--- config.mk ---
export PLATFORM = ihp-sg13g2
export DESIGN_NAME = pipeline_fifo_flat
export DESIGN_NICKNAME = d
export VERILOG_FILES = /design/src/rtl/pipeline_fifo_if.sv /design/src/rtl/pipeline_fifo.sv /design/src/flat_wrapper.sv
export SDC_FILE = /design/constraint.sdc
export NUM_CORES = 1
export LEC_CHECK = 0
export ABC_CLOCK_PERIOD_IN_PS = 1680
export BUFFER_PORTS_ARGS = -buffer_cell sg13g2_buf_2
export CORE_AREA = 24 24 204 154
export CTS_CLUSTER_SIZE = 6
export DETAILED_ROUTE_END_ITERATION = 7
export DIE_AREA = 0 0 228 178
export GPL_ROUTABILITY_DRIVEN = 0
export HOLD_SLACK_MARGIN = 0.05
export PLACE_DENSITY = 0.73
export SYNTH_ARGS = -nofsm -noshare
export SYNTH_HDL_FRONTEND = slang
export SYNTH_SLANG_ARGS = --single-unit
--- constraint.sdc ---
create_clock -name clk -period 1.68 [get_ports clk]
set_input_delay 0.336 -clock clk [delete_from_list [all_inputs] [get_ports clk]]
set_output_delay 0.336 -clock clk [all_outputs]
set_load 0.02 [all_outputs]
--- src/rtl/pipeline_fifo_if.sv ---
// rtl/pipeline_fifo_if.sv - enqueue/dequeue handshake and status bundle for pipeline_fifo
interface pipeline_fifo_if #(
  parameter int N     = 32,
  parameter int DEPTH = 4
);
  localparam int CW = $clog2(DEPTH + 1);

  logic          we;
  logic [N-1:0]  wdata;
  logic          re;
  logic [N-1:0]  rdata;
  logic          full;
  logic          empty;
  logic [CW-1:0] count;

  // Producer/consumer side drives requests and observes status.
  modport master (
    output we, wdata, re,
    input  rdata, full, empty, count
  );

  // FIFO side consumes requests and drives status.
  modport slave (
    input  we, wdata, re,
    output rdata, full, empty, count
  );
endinterface

--- src/rtl/pipeline_fifo.sv ---
// rtl/pipeline_fifo.sv - registered-status FIFO where dequeue logically precedes enqueue
module pipeline_fifo #(
  parameter int N     = 32,
  parameter int DEPTH = 4
) (
  input  logic            clk,
  input  logic            rst,
  pipeline_fifo_if.slave  fifo
);
  localparam int AW = $clog2(DEPTH);
  localparam int CW = $clog2(DEPTH + 1);

  logic [N-1:0]  mem [DEPTH];
  logic [AW-1:0] wr_ptr;
  logic [AW-1:0] rd_ptr;
  logic [CW-1:0] count_q;
  logic [CW-1:0] count_nxt;
  logic          full_q;
  logic          empty_q;
  logic          deq_fire;
  logic          enq_fire;

  // A full FIFO still takes a write when a read frees the head slot this cycle.
  assign deq_fire = fifo.re & ~empty_q;
  assign enq_fire = fifo.we & (~full_q | deq_fire);

  // Occupancy moves only when exactly one side fires.
  always_comb begin
    count_nxt = count_q;
    if (enq_fire && !deq_fire) begin
      count_nxt = count_q + CW'(1);
    end else if (deq_fire && !enq_fire) begin
      count_nxt = count_q - CW'(1);
    end
  end

  // Pointers, count and flags; flags are precomputed so outputs come straight from flops.
  always_ff @(posedge clk) begin
    if (rst) begin
      wr_ptr  <= '0;
      rd_ptr  <= '0;
      count_q <= '0;
      empty_q <= 1'b1;
      full_q  <= 1'b0;
    end else begin
      if (enq_fire) begin
        wr_ptr <= wr_ptr + AW'(1);
      end
      if (deq_fire) begin
        rd_ptr <= rd_ptr + AW'(1);
      end
      count_q <= count_nxt;
      empty_q <= (count_nxt == '0);
      full_q  <= (count_nxt == CW'(DEPTH));
    end
  end

  // Storage array is deliberately left out of reset; stale contents are hidden by empty.
  always_ff @(posedge clk) begin
    if (!rst && enq_fire) begin
      mem[wr_ptr] <= fifo.wdata;
    end
  end

  // Head entry is read from the array at the registered read pointer, never from wdata.
  assign fifo.rdata = mem[rd_ptr];
  assign fifo.count = count_q;
  assign fifo.empty = empty_q;
  assign fifo.full  = full_q;
endmodule

--- src/flat_wrapper.sv ---
// flat-port wrapper written by rule: the top's interface ports become plain ports
module pipeline_fifo_flat 
#(
  parameter int N     = 32,
  parameter int DEPTH = 4
)
  (clk, rst, fifo_we, fifo_wdata, fifo_re, fifo_rdata, fifo_full, fifo_empty, fifo_count);
  pipeline_fifo_if #(.N(N), .DEPTH(DEPTH)) fifo_i ();
  input  logic clk;
  input  logic rst;
  input wire logic [$bits(fifo_i.we)-1:0] fifo_we;
  input wire logic [$bits(fifo_i.wdata)-1:0] fifo_wdata;
  input wire logic [$bits(fifo_i.re)-1:0] fifo_re;
  output wire logic [$bits(fifo_i.rdata)-1:0] fifo_rdata;
  output wire logic [$bits(fifo_i.full)-1:0] fifo_full;
  output wire logic [$bits(fifo_i.empty)-1:0] fifo_empty;
  output wire logic [$bits(fifo_i.count)-1:0] fifo_count;
  assign fifo_i.we = fifo_we;
  assign fifo_i.wdata = fifo_wdata;
  assign fifo_i.re = fifo_re;
  assign fifo_rdata = fifo_i.rdata;
  assign fifo_full = fifo_i.full;
  assign fifo_empty = fifo_i.empty;
  assign fifo_count = fifo_i.count;
  pipeline_fifo #(.N(N), .DEPTH(DEPTH)) u_core (.clk(clk), .rst(rst), .fifo(fifo_i));
endmodule
==> results.py, run 1 <==
metrics = {
    "routing": {
        "drt-pass1-iter-count": 4,
        "drt-initial-drc-count": 95,
        "vias_per_cell": 5.43,
        "drc": 0,
        "post_drt_wl_per_cell_microns": 29.1,
        "antenna_left": 0,
        "wirelength_microns": 19000,
        "via_count": 3546,
    },
    "placed_design": {
        "hpwl_microns": 14000,
        "io_buffers": 72,
        "place_ws_ps": 173,
    },
    "worst_setup_path": {
        "rr_endpoint": "u_core.mem[1][18]$_DFFE_PP_",
        "cp.arrival_ps": 1220,
        "reg2reg_depth": 5,
        "endpoint_kind": "output pin",
        "required_ps": 1340,
        "path_class": "reg2out",
        "worstPathMaxFanout": 4,
        "critPathLaunchType": "flip-flop",
        "r2r-start": "u_core.fifo.empty$_SDFF_PP1_",
        "rrSetupSlack_ps": 300,
    },
    "synthesis": {
        "netlist_area_sq_um": 11200,
        "ys_ff_latch": 139,
        "yosysUniqueCellTypes": 28,
        "synth_top_cell_by_area": "dfrbpq_1",
        "syn_inst": 375,
        "yosysWarnings": 1,
        "postSynthAreaPerCell_sq_um": 29.8,
        "ys_seq_area_share_pct": 61.0,
        "synth.top_cells.by_area": "dfrbpq_1 61%, mux2_1 21%, mux4_1 11%",
        "synth_top_cell_area_share_pct": 61.0,
    },
    "timing": {
        "finalSetupViolations": 0,
        "setup_slack_ps": 122,
        "rsz0062_at_grt": "false",
        "fin_tns_setup_ps": 0,
        "hold_viol_final": 0,
        "hold_ws_ps": 167,
        "slew_viol_final": 0,
        "fmax_ghz": 0.642,
        "max_slew.worst_pin.slew_ps": 290,
        "drv_fanout": 1,
        "relSlewSlack_pct": 88.4,
        "post-route-period-util_pct": 92.7,
        "period_needed_ps": 1560,
        "fin_skew_ps": 9.58,
    },
    "global_route": {
        "antenna_found_initial": 0,
        "use_metal2_pct": 15.4,
        "metal4_usage_pct": 0,
        "grtUsagemetal3_pct": 10.6,
        "grt_max_degree": 17,
        "grt_pass1_vias": 4084,
        "busiest_layer": "Metal2",
        "grt.overflow.total": 0,
        "grt_pass1_wl_microns": 29000,
        "grt_use_total_pct": 6.36,
    },
    "clock_tree": {
        "clk_pin_slew_ps": 20,
        "htreeDepth": 5,
        "clock_latency_ps": 370,
        "root_buffer": "buf_8",
        "cts_sinks": 139,
        "clockBufferDepth": 3,
        "cts-buffers-inserted": 49,
        "cts_setup_buffers": 0,
        "tritoncts": "done",
    },
    "floorplan": {
        "rows": 33,
        "dieArea_sq_um": 40600,
        "taps": 0,
        "start_util_pct": 49.7,
        "die_h_microns": 178,
        "die_x_microns": 228,
        "num_io_pins": 73,
        "coreArea_sq_um": 22500,
    },
    "outcome": {
        "violations": "fanout limit",
        "status": "finished with violations",
    },
    "worst_hold_path": {
        "hold_start": "rst",
        "hold_class": "in2reg",
        "worstHoldPathCells": 2,
        "hold_end": "u_core.wr_ptr[0]$_SDFFE_PP0P_",
    },
    "final_layout": {
        "regArea_sq_um": 6810,
        "syn_to_final_growth_pct": 29.2,
        "nFillCells": 1037,
        "utilization_pct": 64.2,
        "drive_gt1_share_pct": 21.6,
        "n_antenna_cell": 0,
        "multi_input_area_sq_um": 4020,
        "finalNetCount": 680,
    },
    "pwr": {
        "power_per_cell_area_nw_per_um2": 809,
        "p_leak_nw": 612,
        "fin_total_pwr_mw": 11.7,
        "vdd_drop_max_uv": 11600,
    },
    "flow_run": {
        "maxCapViolations": 0,
    },
}
[worst max-delay path by stage]
stage / cells past startpoint / slack, ps / end
floorplan: 3 / 320 / fifo_rdata[10]
global placement: 6 / 200 / u_core.mem[1][14]$_DFFE_PP_
detailed placement: 6 / 170 / u_core.mem[1][11]$_DFFE_PP_
CTS: 3 / 6 / fifo_rdata[19]
global route: 3 / 20 / fifo_rdata[4]
finish: 3 / 120 / fifo_rdata[30]
[synthesized netlist by cell type (all sizes together)]
| cell | number |
|---|---|
| nor3 | 3 |
| nand2 | 2 |
| or3 | 1 |
| nor4 | 2 |
| inv | 5 |
| mux4 | 32 |
| a21oi | 5 |
| nand3 | 1 |
| and2 | 1 |
| a22oi | 1 |
| dfrbpq | 139 |
| buf | 25 |
| nor2b | 1 |
| xnor2 | 4 |
| xor2 | 1 |
| nand2b | 3 |
| nor2 | 12 |
| a21o | 1 |
| tiehi | 1 |
| nand4 | 1 |
| o21ai | 2 |
| mux2 | 131 |
| or4 | 1 |
[cell families (layout without fill, tap and decap cells)]
group           after synthesis  in the layout  share of synthesized area [%]
flops                       139            139                           61.0
compound gates                9              9                          0.796
xor+xnor                      5              5                          0.650
mux                         163            163                           32.2
buf+inv                      30            170                           2.88
other cells                   1            139                         0.0650
simple gates                 28             28                           2.39
[power breakdown]
part,internal (mW),switching (mW),total (mW)
Clock,2.84,1.19,4.03
Sequential,5.79,0.336,6.12
Combinational,0.916,0.593,1.51
Total,9.54,2.12,11.7
[placed cells by master, fill, tap and decap left out, types with 2 or more instances in the layout]
cell,netlist,layout
a21oi_1,5,5
buf_1,11,17
buf_16,0,16
buf_2,8,83
buf_8,6,37
dfrbpq_1,139,139
inv_1,5,16
mux2_1,131,131
mux4_1,32,32
nand2_1,2,2
nand2b_1,2,2
nor2_1,12,12
nor3_1,2,2
o21ai_1,2,2
tiehi,1,139
xnor2_1,4,4
[sequential cells by signal (all words and copies together) (netlist names), named ones only]
| signal | flops |
|---|---|
| u_core.fifo.full | 1 |
| u_core.fifo.empty | 1 |
| u_core.rd_ptr | 2 |
| u_core.mem | 128 |
| u_core.fifo.count | 3 |
| u_core.wr_ptr | 2 |
[final cells by class]
cell class                      count  share of cell area [%]
Clock buffer                       49                    10.4
Clock inverter                     11                   0.415
Inverter                            5                   0.189
Multi-Input combinational cell    205                    27.9
Sequential cell                   139                    47.2
Tie cell                          139                    7.00
Timing Repair Buffer              105                    6.83
[worst max-delay path, stage by stage (launching register included)]
cell	delay, ps
dfrbpq_1	240
buf_1	230
mux4_1	290
buf_2	110
[metal layers]
metal | wire length [microns] | vias up
Metal4 | 26 | 0
Metal5 | 0 | -
Metal2 | 10400 | 1595
Metal1 | - | 1942
Metal3 | 8620 | 9
[repair_timing]
item / CTS / global route
hold buffers: 0 / 0
gates resized for setup: 0 / 5
endpoints found under the setup margin: 0 / 20
[per-stage QoR]
step	cells	instance area, sq um
2_1_floorplan	513	12200
3_3_place_gp	593	12800
3_5_place_dp	593	12800
4_1_cts	653	14400
5_1_grt	653	14400
6_report	653	14400
Power figures use the tool's default switching activity.
==> run 2: changes to the inputs <==
--- a/config.mk
+++ b/config.mk
@@ -5,14 +5,16 @@
 export SDC_FILE = /design/constraint.sdc
 export NUM_CORES = 1
 export LEC_CHECK = 0
+export ABC_AREA = 1
 export ABC_CLOCK_PERIOD_IN_PS = 1680
 export BUFFER_PORTS_ARGS = -buffer_cell sg13g2_buf_2
-export CORE_AREA = 24 24 204 154
+export CORE_AREA = 24 24 209 157
 export CTS_CLUSTER_SIZE = 6
 export DETAILED_ROUTE_END_ITERATION = 7
-export DIE_AREA = 0 0 228 178
+export DIE_AREA = 0 0 233 181
 export GPL_ROUTABILITY_DRIVEN = 0
 export HOLD_SLACK_MARGIN = 0.05
+export MAX_ROUTING_LAYER = Metal4
 export PLACE_DENSITY = 0.73
 export SYNTH_ARGS = -nofsm -noshare
 export SYNTH_HDL_FRONTEND = slang
==> run 2 against run 1 <==
Compared with the run above: the flow still finishes with violations (fanout limit); combinational power about the same; worst setup slack improved by 2.1 ps; register-to-register slack better by 40 ps; area after synthesis is 5.4% higher; critical endpoint is now fifo_rdata[1]; largest cell class unchanged.
==> results.py, run 2 <==
metrics = {
    "outcome": {
        "status": "finished with violations",
        "violations": "fanout limit",
    },
    "global_route": {
        "grt_use_total_pct": 9.90,
        "antenna_found_initial": 0,
        "grt_pass1_vias": 5468,
        "grt_pass1_wl_microns": 35500,
        "grt_max_degree": 17,
        "grt.overflow.total": 0,
    },
    "routing": {
        "drc": 0,
        "drt-initial-drc-count": 243,
        "via_count": 5240,
        "antenna_left": 0,
        "post_drt_wl_per_cell_microns": 22.2,
        "vias_per_cell": 5.22,
        "wirelength_microns": 22300,
        "drt-pass1-iter-count": 4,
    },
    "final_layout": {
        "finalNetCount": 1030,
        "syn_to_final_growth_pct": 26.4,
        "final_cell_mix": "205 x nand2_1, 139 x tiehi, 138 x dfrbpq_1",
        "largest_reg_flops": 128,
        "regMostFlops": "u_core.mem",
        "regArea_sq_um": 6810,
        "utilization_pct": 62.6,
        "drive_gt1_share_pct": 15.5,
        "multi_input_area_sq_um": 3920,
        "nFillCells": 1231,
        "n_antenna_cell": 0,
        "final_common_cell": "nand2_1",
    },
    "floorplan": {
        "start_util_pct": 49.6,
        "num_io_pins": 73,
        "die_x_microns": 233,
        "taps": 0,
        "rows": 34,
        "coreArea_sq_um": 23800,
        "die_h_microns": 181,
        "dieArea_sq_um": 42200,
    },
    "worst_hold_path": {
        "hold_class": "in2reg",
        "worstHoldPathCells": 2,
        "hold_start": "rst",
        "hold_end": "u_core.fifo.count[0]$_SDFF_PP0_",
    },
    "worst_setup_path": {
        "cp.arrival_ps": 1220,
        "cp_slowest_cell": "dfrbpq_1",
        "required_ps": 1340,
        "crit_chain": "inv_4 -> buf_2 -> a21oi_1 -> a22oi_1 -> buf_2",
        "rr_endpoint": "u_core.mem[2][2]$_DFFE_PP_",
        "reg2reg_depth": 8,
        "r2r-start": "u_core.fifo.empty$_SDFF_PP1_",
        "worstPathMaxFanout": 8,
        "rrSetupSlack_ps": 340,
        "endpoint_kind": "output pin",
        "slowest_delay_ps": 230,
        "crit_path_frequent_cell": "buf_2",
        "critPathLaunchType": "flip-flop",
        "path_class": "reg2out",
    },
    "pwr": {
        "vdd_drop_max_uv": 13800,
        "p_leak_nw": 645,
        "fin_total_pwr_mw": 11.7,
        "power_per_cell_area_nw_per_um2": 787,
    },
    "synthesis": {
        "netlist_area_sq_um": 11800,
        "yosysWarnings": 1,
        "ys_ff_latch": 139,
        "synth_top_cell_area_share_pct": 57.9,
        "syn_inst": 703,
        "synth_most_common_cell": "nand2_1",
        "yosysUniqueCellTypes": 21,
        "synth.top_cells.by_area": "dfrbpq_1 58%, nand2_1 13%, o21ai_1 9.9%",
        "synth_common_cells": "205 x nand2_1, 139 x dfrbpq_1, 128 x o21ai_1, 67 x a21oi_1, 47 x inv_1",
        "synth_top_cell_by_area": "dfrbpq_1",
        "synth_flop_cell": "dfrbpq_1",
        "postSynthAreaPerCell_sq_um": 16.7,
        "ys_seq_area_share_pct": 57.9,
    },
    "clock_tree": {
        "clock_latency_ps": 370,
        "cts_setup_buffers": 0,
        "clk_pin_slew_ps": 20,
        "root_buffer": "buf_8",
        "cts-buffers-inserted": 49,
        "clockBufferDepth": 3,
        "cts_sinks": 139,
        "htreeDepth": 5,
        "tritoncts": "done",
    },
    "placed_design": {
        "place_ws_ps": 178,
        "io_buffers": 72,
        "hpwl_microns": 17100,
    },
    "timing": {
        "fmax_ghz": 0.643,
        "drv_fanout": 1,
        "finalSetupViolations": 0,
        "hold_viol_final": 0,
        "slew_viol_final": 0,
        "fin_skew_ps": 5.94,
        "period_needed_ps": 1560,
        "relSlewSlack_pct": 91.7,
        "rsz0062_at_grt": "false",
        "post-route-period-util_pct": 92.6,
        "setup_slack_ps": 124,
        "max_slew.worst_pin.slew_ps": 208,
    },
    "flow_run": {
        "maxCapViolations": 0,
    },
}
## run 2: changes by cell type after synthesis, moves of 6 or more
cell     change
nand2_1    +203
mux2_1     -131
o21ai_1    +126
a21oi_1     +62
inv_1       +42
mux4_1      -32
a22oi_1     +31
buf_4       +12
buf_8       +11
buf_1        +9
buf_2        -8
nand3_1      +8
nand2_2      +7
nor2_1       -6
## run 2: cell families (layout without fill, tap and decap cells)
kind of cell	Yosys count	in the layout	synth area share [%]
buffers and inverters	98	260	8.77
flip-flops	139	139	57.9
XOR/XNOR	1	1	0.123
other	1	139	0.0617
AND/OR/NAND/NOR	236	236	15.1
AO/OA/AOI/OAI	228	228	18.1
## run 2: worst max path at each step
stage                   start                           to  slack [ps]
global route        flip-flop                fifo_rdata[1]           5
CTS                 flip-flop                fifo_rdata[1]          -3
global placement      fifo_re  u_core.mem[2][10]$_DFFE_PP_         260
finish              flip-flop                fifo_rdata[1]         120
floorplan           flip-flop                fifo_rdata[0]         610
detailed placement    fifo_re   u_core.mem[2][2]$_DFFE_PP_         180
## run 2: power by group
group	internal, mW	switching [mW]
Sequential	5.81	0.355
Clock	2.84	1.19
Combinational	0.612	0.899
Total	9.26	2.44
## run 2: timing repair
| action | in CTS | in global routing |
|---|---|---|
| hold buffers | 0 | 0 |
| gates resized for setup | 8 | 14 |
| gates cloned | 0 | 0 |
| endpoints found under the setup margin | 25 | 25 |
| pin swaps | 0 | 0 |
## run 2: worst max-delay path, delay by kind of cell (launching register included)
kind	cells	cell delay, ps
DFF	1	230
buffers and inverters	3	360
AOI/OAI and AO/OA	2	270
## run 2: layout make-up
class                           count  area share (%)
Tie cell                          139            6.78
Inverter                           48            1.87
Sequential cell                   139            45.8
Multi-Input combinational cell    465            26.4
Clock buffer                       49            10.1
Clock inverter                     11           0.403
Timing Repair Buffer              152            8.67
## run 2: layer usage
| metal | up-vias | wire length, microns | global-route usage, % |
|---|---|---|---|
| Metal5 | - | 0 | - |
| Metal1 | 2906 | - | - |
| Metal3 | 60 | 10400 | 12.2 |
| Metal2 | 2274 | 11500 | 16.9 |
| Metal4 | 0 | 367 | 0 |
## run 2: through the flow
stage               TNS (ps)  std cells  cell area [sq um]  hold WS (ps)
floorplan                  0        841              12800           267
global placement           0        941              13200           277
detailed placement         0        943              13300           281
CTS                    -2.64       1003              14800           132
global route               0       1003              14900           140
finish                     0       1003              14900           145
==> run 3: changes to the inputs <==
--- a/config.mk
+++ b/config.mk
@@ -8,14 +8,14 @@
 export ABC_AREA = 1
 export ABC_CLOCK_PERIOD_IN_PS = 1680
 export BUFFER_PORTS_ARGS = -buffer_cell sg13g2_buf_2
-export CORE_AREA = 24 24 209 157
+export CORE_AREA = 24 24 196 148
 export CTS_CLUSTER_SIZE = 6
 export DETAILED_ROUTE_END_ITERATION = 7
-export DIE_AREA = 0 0 233 181
+export DIE_AREA = 0 0 220 172
 export GPL_ROUTABILITY_DRIVEN = 0
 export HOLD_SLACK_MARGIN = 0.05
 export MAX_ROUTING_LAYER = Metal4
-export PLACE_DENSITY = 0.73
+export PLACE_DENSITY = 0.82
 export SYNTH_ARGS = -nofsm -noshare
 export SYNTH_HDL_FRONTEND = slang
 export SYNTH_SLANG_ARGS = --single-unit
==> run 3 against run 2 <==
Compared with the run above: the run still ends with fanout limit unresolved; critical path depth grew 1; flip-flop and latch count is the same; first-iteration DRC count shrank 7.4%; largest cell class unchanged.
==> results.py, run 3 (synthesis results as in run 2) <==
metrics = {
    "global_route": {
        "grt_use_total_pct": 11.2,
        "grt_max_degree": 17,
        "antenna_found_initial": 0,
        "grt_pass1_wl_microns": 35600,
        "grt.overflow.total": 0,
        "grt_pass1_vias": 5710,
    },
    "timing": {
        "max_slew.worst_pin.slew_ps": 209,
        "fmax_ghz": 0.632,
        "hold_ws_ps": 151,
        "relSlewSlack_pct": 91.6,
        "slew_viol_final": 0,
        "period_needed_ps": 1580,
        "hold_viol_final": 0,
        "fin_skew_ps": 4.34,
        "post-route-period-util_pct": 94.2,
        "drv_fanout": 1,
        "setup_slack_ps": 96.7,
        "finalSetupViolations": 0,
    },
    "worst_setup_path": {
        "required_ps": 1340,
        "crit_chain": "buf_4 -> buf_2 -> buf_4 -> a21oi_1 -> a22oi_1 -> buf_2",
        "critPathLaunchType": "flip-flop",
        "cp.arrival_ps": 1250,
        "worstPathMaxFanout": 8,
        "endpoint_kind": "output pin",
        "slowest_delay_ps": 220,
        "cp_slowest_cell": "dfrbpq_2",
        "path_class": "reg2out",
    },
    "final_layout": {
        "drive_gt1_share_pct": 15.3,
        "n_antenna_cell": 0,
        "regMostFlops": "u_core.mem",
        "largest_reg_flops": 128,
        "stdcell_count": 1004,
        "syn_to_final_growth_pct": 26.5,
        "finalNetCount": 1031,
        "final_cell_mix": "205 x nand2_1, 139 x tiehi, 137 x dfrbpq_1",
        "final_common_cell": "nand2_1",
    },
    "routing": {
        "vias_per_cell": 5.32,
        "wirelength_microns": 21700,
        "antenna_left": 0,
        "drt-pass1-iter-count": 4,
        "via_count": 5338,
        "post_drt_wl_per_cell_microns": 21.7,
        "drc": 0,
        "drt-initial-drc-count": 225,
    },
    "clock_tree": {
        "cts-buffers-inserted": 49,
        "cts_setup_buffers": 0,
        "clk_pin_slew_ps": 30,
        "clock_latency_ps": 370,
        "htreeDepth": 5,
        "cts_sinks": 139,
        "clockBufferDepth": 3,
        "tritoncts": "done",
        "root_buffer": "buf_8",
    },
    "placed_design": {
        "hpwl_microns": 16500,
        "dp_cells": 944,
        "io_buffers": 72,
        "place_ws_ps": 198,
    },
    "outcome": {
        "violations": "fanout limit",
        "status": "finished with violations",
    },
    "pwr": {
        "power_per_cell_area_nw_per_um2": 786,
        "vdd_drop_max_uv": 12800,
        "p_leak_nw": 467,
    },
    "floorplan": {
        "die_x_microns": 220,
        "rows": 32,
        "start_util_pct": 56.6,
        "num_io_pins": 73,
        "taps": 0,
        "die_h_microns": 172,
        "coreArea_sq_um": 20800,
        "dieArea_sq_um": 37800,
    },
    "flow_run": {
        "maxCapViolations": 0,
    },
    "worst_hold_path": {
        "hold_class": "in2reg",
    },
}
## run 3: cell types whose count changed in the layout (fill, tap and decap cells not counted)
cell	change
dfrbpq_1	-1
buf_1	+3
buf_4	+2
buf_2	-4
dfrbpq_2	+1
## run 3: stage by stage
stage | area (sq um) | TNS [ps] | total power [mW] | util (%)
global placement | 13300 | 0 | 7.62 | 63.8
CTS | 14800 | 0 | 11.7 | 71.4
floorplan | 12800 | 0 | 7.13 | -
global route | 14900 | -9.34 | 12.2 | 71.6
finish | 14900 | 0 | 11.7 | 71.6
detailed placement | 13300 | 0 | 7.70 | 63.8
## run 3: critical path: cells and delay by family (launching register included)
kind            cells  cell delay, ps
flops               1             220
buf+inv             4             480
compound gates      2             180
## run 3: metal layers
metal / track usage (%) / part of all wire [%] / wire [microns]
Metal4: 0 / 2.2 / 472
Metal2: 18.6 / 50 / 10900
Metal5: - / 0 / 0
Metal3: 14.0 / 48 / 10400
## run 3: layout make-up
| class | count | area [sq um] |
|---|---|---|
| tie | 139 | 1010 |
| multi-input combinational | 465 | 3920 |
| clock buffer | 49 | 1500 |
| timing repair buffer | 153 | 1300 |
| fill | 976 | 5900 |
| sequential | 139 | 6810 |
| inverter | 48 | 278 |
| clock inverter | 11 | 59.9 |
## run 3: repair_timing
| item | 4_1_cts | 5_1_grt |
|---|---|---|
| setup endpoints to repair | 25 | 27 |
| cloned | 0 | 0 |
| gates resized for setup | 9 | 15 |
| hold endpoints to repair | 0 | 0 |
| hold buffers | 0 | 0 |
## run 3: worst paths after layout
check / start / to / slack [ps] / cells past startpoint
worst max-delay path: flip-flop / fifo_rdata[17] / 100 / 6
worst max register to register: u_core.fifo.empty$_SDFF_PP1_ / u_core.mem[2][11]$_DFFE_PP_ / 360 / 8
worst min-delay path: rst / u_core.fifo.count[0]$_SDFF_PP0_ / 150 / 2
worst min register to register: u_core.mem[2][13]$_DFFE_PP_ / u_core.mem[2][13]$_DFFE_PP_ / 290 / 2
## run 3: power by group
part           internal, mW  switching [mW]
clock                  2.84            1.18
combinational         0.620           0.898
sequential             5.81           0.364
total                  9.26            2.44
